## src/rtl/sobel_window_3x3_if.sv

```systemverilog
// sobel_window_3x3_if: pixel stream, line-buffer port pair and edge-image output bundle.
interface sobel_window_3x3_if #(parameter int ADDR_WIDTH = 7);
    logic                  in_valid;
    logic [7:0]            in_pixel;
    logic [ADDR_WIDTH-1:0] lb_addr;
    logic                  lb0_we;
    logic [31:0]           lb0_wdata;
    logic [31:0]           lb0_rdata;
    logic                  lb1_we;
    logic [31:0]           lb1_wdata;
    logic [31:0]           lb1_rdata;
    logic                  out_valid;
    logic [7:0]            out_pixel;
    logic                  out_last;
    logic                  frame_done;

    modport master (
        input  in_valid, in_pixel, lb0_rdata, lb1_rdata,
        output lb_addr, lb0_we, lb0_wdata, lb1_we, lb1_wdata,
        output out_valid, out_pixel, out_last, frame_done
    );

    modport slave (
        output in_valid, in_pixel, lb0_rdata, lb1_rdata,
        input  lb_addr, lb0_we, lb0_wdata, lb1_we, lb1_wdata,
        input  out_valid, out_pixel, out_last, frame_done
    );
endinterface

```

## src/rtl/sobel_window_3x3.sv

```systemverilog
// sobel_window_3x3: 3x3 window over two chained line buffers, saturated |Gx|+|Gy| edge image.
module sobel_window_3x3 #(
    parameter int LINE_WIDTH = 73,
    parameter int LINE_COUNT = 48,
    parameter int ADDR_WIDTH = 7
) (
    input logic clk,
    input logic reset,
    sobel_window_3x3_if.master bus
);
    localparam int RW = $clog2(LINE_COUNT);

    logic [ADDR_WIDTH-1:0] col;
    logic [RW-1:0]         row;
    logic                  acc, col_end, row_end;
    logic                  s1_v, s2_v, s3_v, s1_q, s2_q, s3_q, s1_last, s2_last, s3_last;
    logic [7:0]            s1_pix;
    logic [2:0][2:0][7:0]  w;
    logic [9:0]            gxp, gxn, gyp, gyn, ax, ay;
    logic signed [10:0]    gx_c, gy_c, gx, gy;
    logic [10:0]           sum;

    assign acc     = bus.in_valid & ~reset;
    assign col_end = col == ADDR_WIDTH'(LINE_WIDTH - 1);
    assign row_end = row == RW'(LINE_COUNT - 1);

    // Buffer 1 commits its write to the address it latched on the accept cycle.
    assign bus.lb_addr    = acc ? col : '0;
    assign bus.lb0_we     = acc;
    assign bus.lb0_wdata  = {24'b0, bus.in_pixel};
    assign bus.lb1_we     = s1_v & ~reset;
    assign bus.lb1_wdata  = bus.lb0_rdata;
    assign bus.frame_done = acc & col_end & row_end;

    always_comb begin
        gxp  = 10'(w[0][2]) + {1'b0, w[1][2], 1'b0} + 10'(w[2][2]);
        gxn  = 10'(w[0][0]) + {1'b0, w[1][0], 1'b0} + 10'(w[2][0]);
        gyp  = 10'(w[2][0]) + {1'b0, w[2][1], 1'b0} + 10'(w[2][2]);
        gyn  = 10'(w[0][0]) + {1'b0, w[0][1], 1'b0} + 10'(w[0][2]);
        gx_c = $signed({1'b0, gxp}) - $signed({1'b0, gxn});
        gy_c = $signed({1'b0, gyp}) - $signed({1'b0, gyn});
        ax   = gx[10] ? 10'(-gx) : gx[9:0];
        ay   = gy[10] ? 10'(-gy) : gy[9:0];
        sum  = {1'b0, ax} + {1'b0, ay};
    end

    assign bus.out_pixel = reset ? 8'd0 : sum > 11'd255 ? 8'hff : sum[7:0];
    assign bus.out_valid = s3_v & s3_q & ~reset;
    assign bus.out_last  = bus.out_valid & s3_last;

    always_ff @(posedge clk) begin
        if (reset) begin
            col     <= '0;
            row     <= '0;
            s1_v    <= 1'b0;
            s2_v    <= 1'b0;
            s3_v    <= 1'b0;
            s1_q    <= 1'b0;
            s2_q    <= 1'b0;
            s3_q    <= 1'b0;
            s1_last <= 1'b0;
            s2_last <= 1'b0;
            s3_last <= 1'b0;
            s1_pix  <= '0;
            w       <= '0;
            gx      <= '0;
            gy      <= '0;
        end else begin
            if (acc) begin
                col <= col_end ? '0 : col + 1'b1;
                row <= col_end ? (row_end ? '0 : row + 1'b1) : row;
            end
            s1_v    <= acc;
            s1_pix  <= bus.in_pixel;
            s1_q    <= row >= RW'(2) && col >= ADDR_WIDTH'(2);
            s1_last <= col_end;
            s2_v    <= s1_v;
            s2_q    <= s1_q;
            s2_last <= s1_last;
            if (s1_v) begin
                for (int i = 0; i < 3; i++) begin
                    w[i][0] <= w[i][1];
                    w[i][1] <= w[i][2];
                end
                w[0][2] <= bus.lb1_rdata[7:0];
                w[1][2] <= bus.lb0_rdata[7:0];
                w[2][2] <= s1_pix;
            end
            s3_v    <= s2_v;
            s3_q    <= s2_q;
            s3_last <= s2_last;
            if (s2_v) begin
                gx <= gx_c;
                gy <= gy_c;
            end
        end
    end
endmodule

```

## src/flat_wrapper.sv

```systemverilog
// flat-port wrapper written by rule: the top's interface ports become plain ports
module sobel_window_3x3_flat 
#(
    parameter int LINE_WIDTH = 73,
    parameter int LINE_COUNT = 48,
    parameter int ADDR_WIDTH = 7
)
  (clk, reset, bus_in_valid, bus_in_pixel, bus_lb0_rdata, bus_lb1_rdata, bus_lb_addr, bus_lb0_we, bus_lb0_wdata, bus_lb1_we, bus_lb1_wdata, bus_out_valid, bus_out_pixel, bus_out_last, bus_frame_done);
  sobel_window_3x3_if #(.ADDR_WIDTH(ADDR_WIDTH)) bus_i ();
  input logic clk;
  input logic reset;
  input wire logic [$bits(bus_i.in_valid)-1:0] bus_in_valid;
  input wire logic [$bits(bus_i.in_pixel)-1:0] bus_in_pixel;
  input wire logic [$bits(bus_i.lb0_rdata)-1:0] bus_lb0_rdata;
  input wire logic [$bits(bus_i.lb1_rdata)-1:0] bus_lb1_rdata;
  output wire logic [$bits(bus_i.lb_addr)-1:0] bus_lb_addr;
  output wire logic [$bits(bus_i.lb0_we)-1:0] bus_lb0_we;
  output wire logic [$bits(bus_i.lb0_wdata)-1:0] bus_lb0_wdata;
  output wire logic [$bits(bus_i.lb1_we)-1:0] bus_lb1_we;
  output wire logic [$bits(bus_i.lb1_wdata)-1:0] bus_lb1_wdata;
  output wire logic [$bits(bus_i.out_valid)-1:0] bus_out_valid;
  output wire logic [$bits(bus_i.out_pixel)-1:0] bus_out_pixel;
  output wire logic [$bits(bus_i.out_last)-1:0] bus_out_last;
  output wire logic [$bits(bus_i.frame_done)-1:0] bus_frame_done;
  assign bus_i.in_valid = bus_in_valid;
  assign bus_i.in_pixel = bus_in_pixel;
  assign bus_i.lb0_rdata = bus_lb0_rdata;
  assign bus_i.lb1_rdata = bus_lb1_rdata;
  assign bus_lb_addr = bus_i.lb_addr;
  assign bus_lb0_we = bus_i.lb0_we;
  assign bus_lb0_wdata = bus_i.lb0_wdata;
  assign bus_lb1_we = bus_i.lb1_we;
  assign bus_lb1_wdata = bus_i.lb1_wdata;
  assign bus_out_valid = bus_i.out_valid;
  assign bus_out_pixel = bus_i.out_pixel;
  assign bus_out_last = bus_i.out_last;
  assign bus_frame_done = bus_i.frame_done;
  sobel_window_3x3 #(.LINE_WIDTH(LINE_WIDTH), .LINE_COUNT(LINE_COUNT), .ADDR_WIDTH(ADDR_WIDTH)) u_core (.clk(clk), .reset(reset), .bus(bus_i));
endmodule
```

## config.mk

```make
export PLATFORM = ihp-sg13g2
export DESIGN_NAME = sobel_window_3x3_flat
export DESIGN_NICKNAME = d
export VERILOG_FILES = /design/src/rtl/sobel_window_3x3_if.sv /design/src/rtl/sobel_window_3x3.sv /design/src/flat_wrapper.sv
export SDC_FILE = /design/constraint.sdc
export NUM_CORES = 1
export LEC_CHECK = 0
export ABC_AREA = 1
export BUFFER_PORTS_ARGS = -buffer_cell sg13g2_buf_2
export CORE_ASPECT_RATIO = 0.7
export CORE_MARGIN = 20
export CORE_UTILIZATION = 45
export DETAILED_ROUTE_END_ITERATION = 12
export GPL_TIMING_DRIVEN = 0
export HOLD_SLACK_MARGIN = 0.06
export PLACE_DENSITY = 0.76
export SLEW_MARGIN = 20
export SYNTH_ARGS = -nofsm -noshare
export SYNTH_HDL_FRONTEND = slang
export SYNTH_SLANG_ARGS = --single-unit
```

## constraint.sdc

```tcl
create_clock -name clk -period 2 [get_ports clk]
set_input_delay 0.4 -clock clk [delete_from_list [all_inputs] [get_ports clk]]
set_output_delay 0.4 -clock clk [all_outputs]
set_load 0.005 [all_outputs]
```

==> results.md, run 1 <==
* Global route overflow at 0
* H-tree Lvls at 5
* Finished Layout Cells at 1528
* Clock sinks at 123
* Failing checks: fanout limit, setup timing
* Area post-placement at 16800 µm²
* #FFs+latches synth at ~120
* Fin. max-slew vios at 0
* Setup violations, final at 19
* First-pass GRT wire length at 56500 µm
* RSZ-0062 raised after global routing: true
* DRT Pass-1 Iters at 5
* Synth cell types at 29
* Placeable Area at 31800 µm²
* Cts bufs inserted at about 50
* Die Wd at between 200 and 300 µm
* Fraction of layout cells with a size suffix above 1 at 0.182
* CP Launch Type: flop
* LEAKAGE at 888 nW
* Placed Cells at 1334
* Ratio of total power to cell area at 492 nW/µm²
* Diodes inserted at 0
* Layout area overhead at 34.6%
* Crit Path Category: reg -> out
* Hold Vio Cnt, Final at 0
* Final Cycle Share at 1.28
* Number of max-fanout violations in the final report at 1
* Routed via count at 8251
* Slew headroom at 0.870
* Well Taps at 0
* Fmax at between 0.3 and 0.4 GHz
* Row count at 39
* Worst vdd ir at 0.0105 V
* Total track usage at 0.100
* Design Area, Final at 19800 µm²
* Nets at 1600
* Worst hold path class: in -> reg
* Crit-path max FO at 7
* Pre-CTS WS at -0.320 ns
* GP Congestion at 0.502
* Status: finished, violations left
* Clock Latency Late Sink at 0.37 ns
* Max Cap Viol at 0
* Hold Buf Count CTS at 0
* Root Driver: buf_8
* Initial antenna violation count at 0
* Clock tree buffer depth at 3
* Post-synthesis cell count at 1068
* DP HPWL at 27300 µm
* Crit path DAT at around 2.2 ns
* Die ar. at 49000 µm²
* Setup WS post-layout at -0.554 ns
* CTS tree: done
* IO Port Bufs at 86
* Worst endpoint required time at 1.60 ns
* Initial core utilization at 0.462
* Routed Wire Length at around 37000 µm
* Hold Slack at 0.188 ns
* Clock transition at path regs at 0.02 ns
* Top FF cell, synth: dfrbpq_1
* Largest net degree at the start of global routing at 17
* Syn_area_per_cell at 13.8 µm²
* DRC errors left at 0
* Via density at around 5.4
* CP endpoint kind: output pin
* Antenna-violating nets left at 0
* Vias in the first global route at 8128
* Ports at 159
* Final period demand of the worst path at approximately 2.6 ns
* Setup tns final at -6.06 ns
* Setup Skew at 0.00591 ns
* Cell area after synthesis at ~15000 µm²
* Drt wl/cell at 24.3 µm
* Sequential share of the synthesized area at 0.409
* Die H at 191 µm
* First DRT Iteration DRCs at 433
* Ys Warns at 1
* Slew at the pin with the worst max-slew slack at roughly 0.33 ns
## timing repair
action | CTS | global route
setup buffers | 151 | 44
pin swaps | 54 | 54
endpoints found under the setup margin | 20 | 27
hold endpoints to repair | 0 | 0
gates resized for setup | 70 | 40
## area by class of cell
| cell class | count | area, µm² |
|---|---|---|
| Inverter | 116 | 700 |
| Buffer | 104 | 822 |
| Clock inverter | 5 | 27.2 |
| Multi-Input combinational cell | 720 | 7460 |
| Timing Repair Buffer | 264 | 2170 |
| Sequential cell | 123 | 6050 |
| Clock buffer | 49 | 1500 |
| Fill cell | 1622 | 12000 |
| Tie cell | 147 | 1070 |
## layout by cell type, fill, tap and decap left out, types with 28 or more instances in the layout
| cell type | n |
|---|---|
| a21oi_1 | 119 |
| buf_1 | 259 |
| buf_2 | 99 |
| buf_8 | 41 |
| dfrbpq_1 | 107 |
| inv_1 | 103 |
| nand2_1 | 82 |
| nand2_2 | 50 |
| nor2_1 | 50 |
| nor2b_1 | 28 |
| o21ai_1 | 124 |
| tiehi | 123 |
| xnor2_1 | 107 |
| xor2_1 | 47 |
## metrics by stage
step	total power [mW]	utilization
after detailed placement	5.78	0.529
after global routing	10.2	0.622
after global placement	5.69	0.521
after CTS	9.70	0.619
final	9.75	0.622
after floorplan	5.31	-
## power breakdown
group	switching, mW	total [mW]	internal [mW]
Combinational	1.53	2.80	1.27
Clock	0.985	3.36	2.37
Sequential	0.0847	3.59	3.51
## worst max-delay path, stage by stage, from the launching register on
cell and delay (ns):
dfrbpq_1 0.18, buf_8 0.09, inv_4 0.04, a21oi_2 0.04
a22oi_1 0.13, xor2_1 0.20, nand2_1 0.09, o21ai_1 0.07
a21o_1 0.15, a21o_1 0.12, a21o_1 0.12, a21o_1 0.13
a21o_1 0.11, inv_2 0.03, a21oi_2 0.09, inv_4 0.06
o21ai_1 0.05, buf_2 0.10
## per-layer routing
| layer | wire (µm) | track usage | up-vias |
|---|---|---|---|
| Metal1 | - | - | 4260 |
| Metal3 | 16100 | 0.166 | 366 |
| Metal4 | 2000 | 0.00360 | 15 |
| Metal2 | 18900 | 0.240 | 3610 |
| Metal5 | 135 | 0 | - |
## path summary, 6_finish.rpt
check / startpoint / end / slack (ns) / cells after the start
worst min-delay path: bus_in_pixel[1] / u_core.s1_pix[1] / 0.19 / 2
worst max register to register: u_core.w[26] / u_core.gx[10] / -0.28 / 24
worst max-delay path: u_core.gy[10] / bus_out_pixel[1] / -0.55 / 17
worst min register to register: u_core.s2_last / u_core.s3_last / 0.26 / 1
## cells by family after synthesis
kind of cell,Yosys count,share of synthesized area
XOR/XNOR,154,0.152
buffers and inverters,223,0.0993
AND/OR/NAND/NOR,295,0.168
flip-flops,123,0.409
other,2,0.000986
AO/OA/AOI/OAI,271,0.170
## flip-flops by register name (all words and copies together), names as in the netlist
signal	count
u_core.s2_last	1
u_core.s3_q	1
u_core.s1_v	1
u_core.s2_q	1
u_core.s1_q	1
u_core.s3_last	1
u_core.gx	10
u_core.s2_v	1
u_core.s1_pix	8
u_core.s3_v	1
u_core.gy	11
u_core.col	7
u_core.row	6
u_core.w	72
u_core.s1_last	1
## cells in the mapped netlist (26+ instances only)
| library cell | number | area (µm²) |
|---|---|---|
| a21oi_1 | 135 | 1220 |
| buf_1 | 102 | 740 |
| dfrbpq_1 | 123 | 6030 |
| inv_1 | 115 | 626 |
| nand2_1 | 104 | 755 |
| nand2_2 | 28 | 305 |
| nand3_1 | 26 | 236 |
| nor2_1 | 56 | 406 |
| nor2b_1 | 28 | 254 |
| o21ai_1 | 124 | 1120 |
| xnor2_1 | 107 | 1550 |
| xor2_1 | 47 | 682 |
Note: power is estimated with default switching activity, not from simulation.
==> inputs of run 2 (changes only) <==
- GPL_ROUTABILITY_DRIVEN: default -> 0
- PLACE_DENSITY: 0.76 -> 0.74
- clock period: 2 -> 2.9 ns (I/O delays scaled with it)
==> run 2 against run 1 <==
  * The run ends with fanout limit unresolved
  * Via count fell by 11%
  * Die area did not move
  * Non-clock buffer count fell by 127
  * Clock skew rose by 0.0039 ns
  * Wire length fell by 6.8%
  * First-iteration DRC count fell by 26%
  * Sequential power fell by 31%
  * Clock power fell by 31%
  * Worst hold slack improved by 0.068 ns
==> results.md, run 2 (same netlist as run 1, synthesis figures left out) <==
* Status: finished, violations left
* Failing checks: fanout limit
* Fin. max-slew vios at 0 (unchanged)
* Setup tns final at 0 ns (+6.06 ns)
* Initial antenna violation count at 0 (unchanged)
* Area post-placement at 16800 µm² (-0.19%)
* Sw Share at 0.260 (-0.00688)
* Ports at 159 (unchanged)
* Commonest cells after routing, fill and taps aside: 151 x buf_1, 131 x a21oi_1, 124 x o21ai_1, 123 x tiehi, 120 x dfrbpq_1
* Slew headroom at 0.878 (+0.00798)
* CP endpoint kind: output pin
* Total track usage at 0.0934 (-0.00703)
* Hold Vio Cnt, Final at 0 (unchanged)
* Routed via count at 7334 (-11%)
* Setup WS post-layout at 0.158 ns (+0.712 ns)
* Flop2flop setup slack at 0.56 ns (+0.84 ns)
* Fraction of layout cells with a size suffix above 1 at 0.136 (-0.0456)
* DP HPWL at 28200 µm (+3.2%)
* First-pass GRT wire length at 51600 µm (-8.6%)
* First DRT Iteration DRCs at 321 (-26%)
* Die H at 191 µm (unchanged)
* Row count at 39 (unchanged)
* Slew at the pin with the worst max-slew slack at 0.306 ns (-0.0200 ns)
* Clock Latency Late Sink at 0.37 ns (about the same)
* Final Cycle Share at 0.946
* Worst R2R End: u_core.gx[9]
* Diodes inserted at 0 (unchanged)
* LEAKAGE at 935 nW (+5.3%)
* DRT Pass-1 Iters at 4 (-1)
* Ratio of total power to cell area at 343 nW/µm² (-30%)
* Hold Slack at 0.257 ns (+0.0685 ns)
* Switching power at 1.65 mW (-37%)
* Power share of the clock group at 0.367 (+0.022)
* Crit-path max FO at 6 (-1)
* Vias in the first global route at 7290 (-10%)
* Largest net degree at the start of global routing at 17 (unchanged)
* Root Driver: buf_8
* Global route overflow at 0 (unchanged)
* Initial core utilization at 0.462 (unchanged)
* Well Taps at 0 (unchanged)
* DRC errors left at 0 (unchanged)
* Die Wd at 256 µm (unchanged)
* Comb power frac at 0.244 (-0.043)
* Design Area, Final at 18500 µm² (-6.6%)
* Antenna-violating nets left at 0 (unchanged)
* P_int at 4.70 mW (-34%)
* Routed Wire Length at 34700 µm (-6.8%)
* Pre-CTS WS at 0.243 ns (+0.563 ns)
* Most common cell after layout, fill and taps aside: buf_1
* Die ar. at 49000 µm² (unchanged)
* Clock sinks at 123 (unchanged)
* Worst endpoint required time at 2.32 ns (+0.72 ns)
* Placeable Area at 31800 µm² (unchanged)
* Clock tree buffer depth at 3 (unchanged)
* Hold path cells at 1 (-1)
* Setup violations, final at 0 (-19)
* Drt wl/cell at 24.7 µm (+1.6%)
* Crit Path Category: reg -> out
* Clock transition at path regs at 0.02 ns (about the same)
* Hold Crit Start: u_core.s2_q
* Worst Hold Endpoint: u_core.s3_q
* IO Port Bufs at 86 (unchanged)
* Most flop-heavy register: u_core.w
* Nets at 1473 (-7.9%)
* Via density at 5.23 (-3.1%)
* Fmax at 0.365 GHz
* Max Cap Viol at 0 (unchanged)
* Layout area overhead at 25.7%
* Worst vdd ir at 0.00698 V (-34%)
* Crit path DAT at 2.16 ns (about the same)
* Max reg flops at 72 (unchanged)
* CP Launch Type: flop
* Total power at 6.35 mW (-35%)
* Setup Skew at 0.00980 ns (+0.00389 ns)
* Worst r2r path cells at 25 (+4.2%)
* Top flop regs: u_core.w (72), u_core.gy (11), u_core.gx (10)
* Cts bufs inserted at 49 (unchanged)
* Number of max-fanout violations in the final report at 1 (unchanged)
* Final period demand of the worst path at 2.74 ns
* Critical R2R Launch: u_core.w[50]
* Flop pwr share at 0.390 (+0.021)
* CTS tree: done
* H-tree Lvls at 5 (unchanged)
* Worst hold path class: reg -> reg
-- run 2: cell count changes in the layout (fill, tap and decap cells not counted), moves of 7 or more --
cell / before / now
buf_1: 259 / 151
nand2_1: 82 / 104
nand2_2: 50 / 28
dfrbpq_1: 107 / 120
dfrbpq_2: 16 / 3
inv_1: 103 / 116
a21oi_1: 119 / 131
a21oi_2: 19 / 7
buf_2: 99 / 87
inv_2: 10 / 3
-- run 2: critical path, stage by stage (launching register included) --
cell	delay (ns)
dfrbpq_1	0.21
inv_1	0.07
a21oi_2	0.09
a22oi_1	0.11
buf_1	0.10
buf_1	0.06
o21ai_1	0.13
a21o_1	0.15
a21o_1	0.12
a21o_1	0.12
a21o_1	0.12
a21o_1	0.11
inv_1	0.05
a21oi_2	0.11
inv_4	0.06
o21ai_1	0.05
buf_2	0.11
-- run 2: worst max path at each step --
stage,from,to,cells after the start
floorplan,u_core.gy[10],bus_out_pixel[1],16
global placement,u_core.gy[10],bus_out_pixel[2],17
detailed placement,u_core.gy[10],bus_out_pixel[6],17
CTS,u_core.gy[0],bus_out_pixel[6],17
global route,u_core.gx[1],bus_out_pixel[6],16
finish,u_core.gy[1],bus_out_pixel[6],16
-- run 2: what timing repair did --
item / 4_1_cts / 5_1_grt
gates resized for setup: 9 / 9
pin swaps: 4 / 11
setup buffers: 3 / 13
endpoints found under the setup margin: 7 / 8
hold buffers: 0 / 0
cloned: 0 / 0
-- run 2: power groups by stage --
stage,sequential [mW],clock [mW],combinational [mW]
floorplan,2.47,0,1.19
global placement,2.48,0,1.44
detailed placement,2.48,0,1.50
CTS,2.47,2.33,1.52
global route,2.48,2.42,1.70
finish,2.47,2.33,1.55
-- run 2: metrics by stage --
| step | util | instances |
|---|---|---|
| 2_1_floorplan | - | 1213 |
| 3_3_place_gp | 0.520 | 1299 |
| 3_5_place_dp | 0.528 | 1334 |
| 4_1_cts | 0.577 | 1389 |
| 5_1_grt | 0.581 | 1401 |
| 6_report | 0.581 | 1401 |
-- run 2: layout make-up --
cell class                 count  area, µm²
buffer                       104        806
clock buffer                  49       1500
clock inverter                 5       27.2
fill                        1766      13300
inverter                     116        648
multi-input combinational    720       7280
sequential                   123       6030
tie                          147       1070
timing repair buffer         137       1150
-- run 2: per-layer routing --
layer	up-vias	routed length, µm	GRT usage
Metal1	3994	-	-
Metal2	3189	17400	0.214
Metal3	149	16200	0.164
Metal4	2	985	0.000719
Metal5	-	50	0
==> inputs of run 3 (changes only) <==
- CTS_BUF_LIST: default -> sg13g2_buf_8
==> run 3 against run 2 <==
  * The run still ends with fanout limit unresolved
  * Via count fell by 1.4%
  * Clock power shrank 20%
  * Clock skew is 0.0026 ns lower
  * Worst hold slack got worse by 0.0012 ns
  * Critical path depth grew 1
  * Wire length is 2.3% lower
  * Critical path type unchanged
  * Largest cell class unchanged
==> results.md, run 3 (same netlist as run 1, synthesis figures left out) <==
* Status: finished, violations left
* Pre-CTS WS at 0.243 ns (unchanged)
* Finished Layout Cells at 1393 (-0.57%)
* Final period demand of the worst path at 2.74 ns (+0.00192 ns)
* Design Area, Final at 18100 µm² (-2.4%)
* Largest net degree at the start of global routing at 17 (unchanged)
* CTS tree: done
* Routed via count at 7229 (-1.4%)
* Fmax at 0.364 GHz (about the same)
* Clock sinks at 123 (unchanged)
* Antenna-violating nets left at 0 (unchanged)
* Switching power at 1.57 mW (-4.7%)
* Placed Cells at 1334 (unchanged)
* Worst vdd ir at 0.00699 V (+0.15%)
* Ratio of total power to cell area at 325 nW/µm² (-5.4%)
* Power share of the clock group at 0.317 (-0.050)
* Fraction of layout cells with a size suffix above 1 at 0.134 (-0.00209)
* DRC errors left at 0 (unchanged)
* Total track usage at 0.0913 (-0.00207)
* Crit path buffers/inverters at 5 (-1)
* P_int at 4.29 mW (-8.6%)
* CP endpoint kind: output pin
* Nets at 1465 (-0.54%)
* Slew at the pin with the worst max-slew slack at 0.302 ns (-0.00395 ns)
* Critical-path cell list: buf_2 -> inv_2 -> a21oi_2 -> a22oi_1 -> xor2_1 -> nand2_1 -> o21ai_1 -> a21o_1 -> a21o_1 -> a21o_1 -> a21o_1 -> a21o_1 -> inv_1 -> a21oi_2 -> inv_2 -> o21ai_1 -> buf_2
* Crit-path max FO at 6 (unchanged)
* Cts bufs inserted at 49 (unchanged)
* Max reg flops at 72 (unchanged)
* Placeable Area at 31800 µm² (unchanged)
* DP HPWL at 28200 µm (unchanged)
* Routed Wire Length at 33800 µm (-2.3%)
* Diodes inserted at 0 (unchanged)
* Sw Share at 0.268 (+0.00818)
* Crit path from: u_core.gy[0]
* Root Driver: buf_8
* Setup WS post-layout at 0.156 ns (-0.00192 ns)
* Most frequent CP cell: a21o_1
* Crit path DAT at 2.16 ns (about the same)
* Most flop-heavy register: u_core.w
* Commonest cells after routing, fill and taps aside: 142 x buf_1, 132 x a21oi_1, 124 x o21ai_1, 123 x tiehi, 121 x dfrbpq_1
* Max Cap Viol at 0 (unchanged)
* Setup violations, final at 0 (unchanged)
* Clock tree buffer depth at 3 (unchanged)
* Crit path to: bus_out_pixel[6]
* Die Wd at 256 µm (unchanged)
* Most common cell after layout, fill and taps aside: buf_1
* Row count at 39 (unchanged)
* Area post-placement at 16800 µm² (unchanged)
* First-pass GRT wire length at 50600 µm (-2.0%)
* DR WL Metal4 at 668 µm (-32%)
* IO Port Bufs at 86 (unchanged)
* Flop2flop setup slack at 0.55 ns (about the same)
* Clock Latency Late Sink at 0.31 ns (-0.06 ns)
* Global route overflow at 0 (unchanged)
* Hold Crit Start: u_core.s2_q
* Setup tns final at 0 ns (unchanged)
* Worst endpoint required time at 2.32 ns (about the same)
* H-tree Lvls at 5 (unchanged)
* CP Launch Type: flop
* Fin. max-slew vios at 0 (unchanged)
* Fin util at 0.568 (-0.0137)
* Die ar. at 49000 µm² (unchanged)
* Crit Path Category: reg -> out
* Critical R2R Launch: u_core.w[50]
* Initial core utilization at 0.462 (unchanged)
* Delay of the slowest critical-path stage at 0.16 ns (-0.05 ns)
* Ports at 159 (unchanged)
* Worst hold path class: reg -> reg
* Slew headroom at 0.880 (+0.00157)
* Layout area overhead at 22.8%
* Top flop regs: u_core.w (72), u_core.gy (11), u_core.gx (10)
* Top layer in use: Metal5
* Initial antenna violation count at 0 (unchanged)
* Well Taps at 0 (unchanged)
* WP depth at 17 (+1)
* DRT Pass-1 Iters at 4 (unchanged)
* Failing checks: fanout limit
* Drt wl/cell at 24.3 µm (-1.8%)
* Clock transition at path regs at 0.02 ns (about the same)
* Die H at 191 µm (unchanged)
* Comb power frac at 0.262 (+0.018)
* Worst R2R End: u_core.gx[9]
* First DRT Iteration DRCs at 305 (-5.0%)
* Flop pwr share at 0.421 (+0.031)
* Hold Vio Cnt, Final at 0 (unchanged)
* Number of max-fanout violations in the final report at 1 (unchanged)
* Metal3 routed WL at 16100 µm (-0.64%)
* Final Cycle Share at 0.946 (about the same)
* Worst r2r path cells at 25 (unchanged)
* CP delay by family, top: compound AO/OA/AOI/OAI gates
* Hold Buf Count CTS at 0 (unchanged)
* LEAKAGE at 948 nW (+1.4%)
* Setup Skew at 0.00722 ns (-0.00258 ns)
* Total power at 5.87 mW (-7.6%)
* Hold Slack at 0.256 ns (-0.00116 ns)
* Vias in the first global route at 7231 (-0.81%)
* Metal2 WL at 17100 µm (-2.0%)
* Via density at 5.19 (-0.87%)
* CP max stage cell: dfrbpq_1
[run 3: changes by cell type in the layout (fill, tap and decap cells not counted), moves of 2 or more]
cell    change
buf_16     -16
inv_4       -2
nor3_1      +2
buf_8      +16
buf_1       -9
nor3_2      -2
inv_2       +2
[run 3: routing by layer]
layer / vias to the layer above / track usage
Metal5: - / 0
Metal4: 2 / 0.000989
Metal3: 122 / 0.163
Metal2: 3138 / 0.205
Metal1: 3967 / -
[run 3: worst min path at each step]
stage                     end  slack, ns  cells past startpoint
2_1_floorplan  u_core.s2_last       0.25                      1
3_3_place_gp   u_core.s3_last       0.25                      1
3_5_place_dp      u_core.s2_q       0.25                      1
5_1_grt           u_core.s3_q       0.27                      1
4_1_cts           u_core.s2_q       0.26                      1
6_report          u_core.s3_q       0.26                      1
[run 3: cell type report]
class,count,area [µm²]
multi-input combinational,720,7250
fill,1809,13800
sequential,123,6030
buffer,105,815
inverter,116,640
tie,147,1070
clock inverter,5,27.2
clock buffer,49,1160
timing repair buffer,128,1090
[run 3: repair_timing]
item | 4_1_cts | 5_1_grt
pin swaps | 0 | 7
endpoints found under the hold margin | 0 | 0
setup buffers | 0 | 7
setup endpoints to repair | 6 | 7
gates resized for setup | 4 | 7
[run 3: power by group through the flow]
stage | clock network (mW) | registers (mW) | logic (mW)
floorplan | 0 | 2.47 | 1.19
global placement | 0 | 2.48 | 1.44
detailed placement | 0 | 2.48 | 1.50
CTS | 1.86 | 2.47 | 1.51
global route | 1.95 | 2.48 | 1.69
finish | 1.86 | 2.47 | 1.53
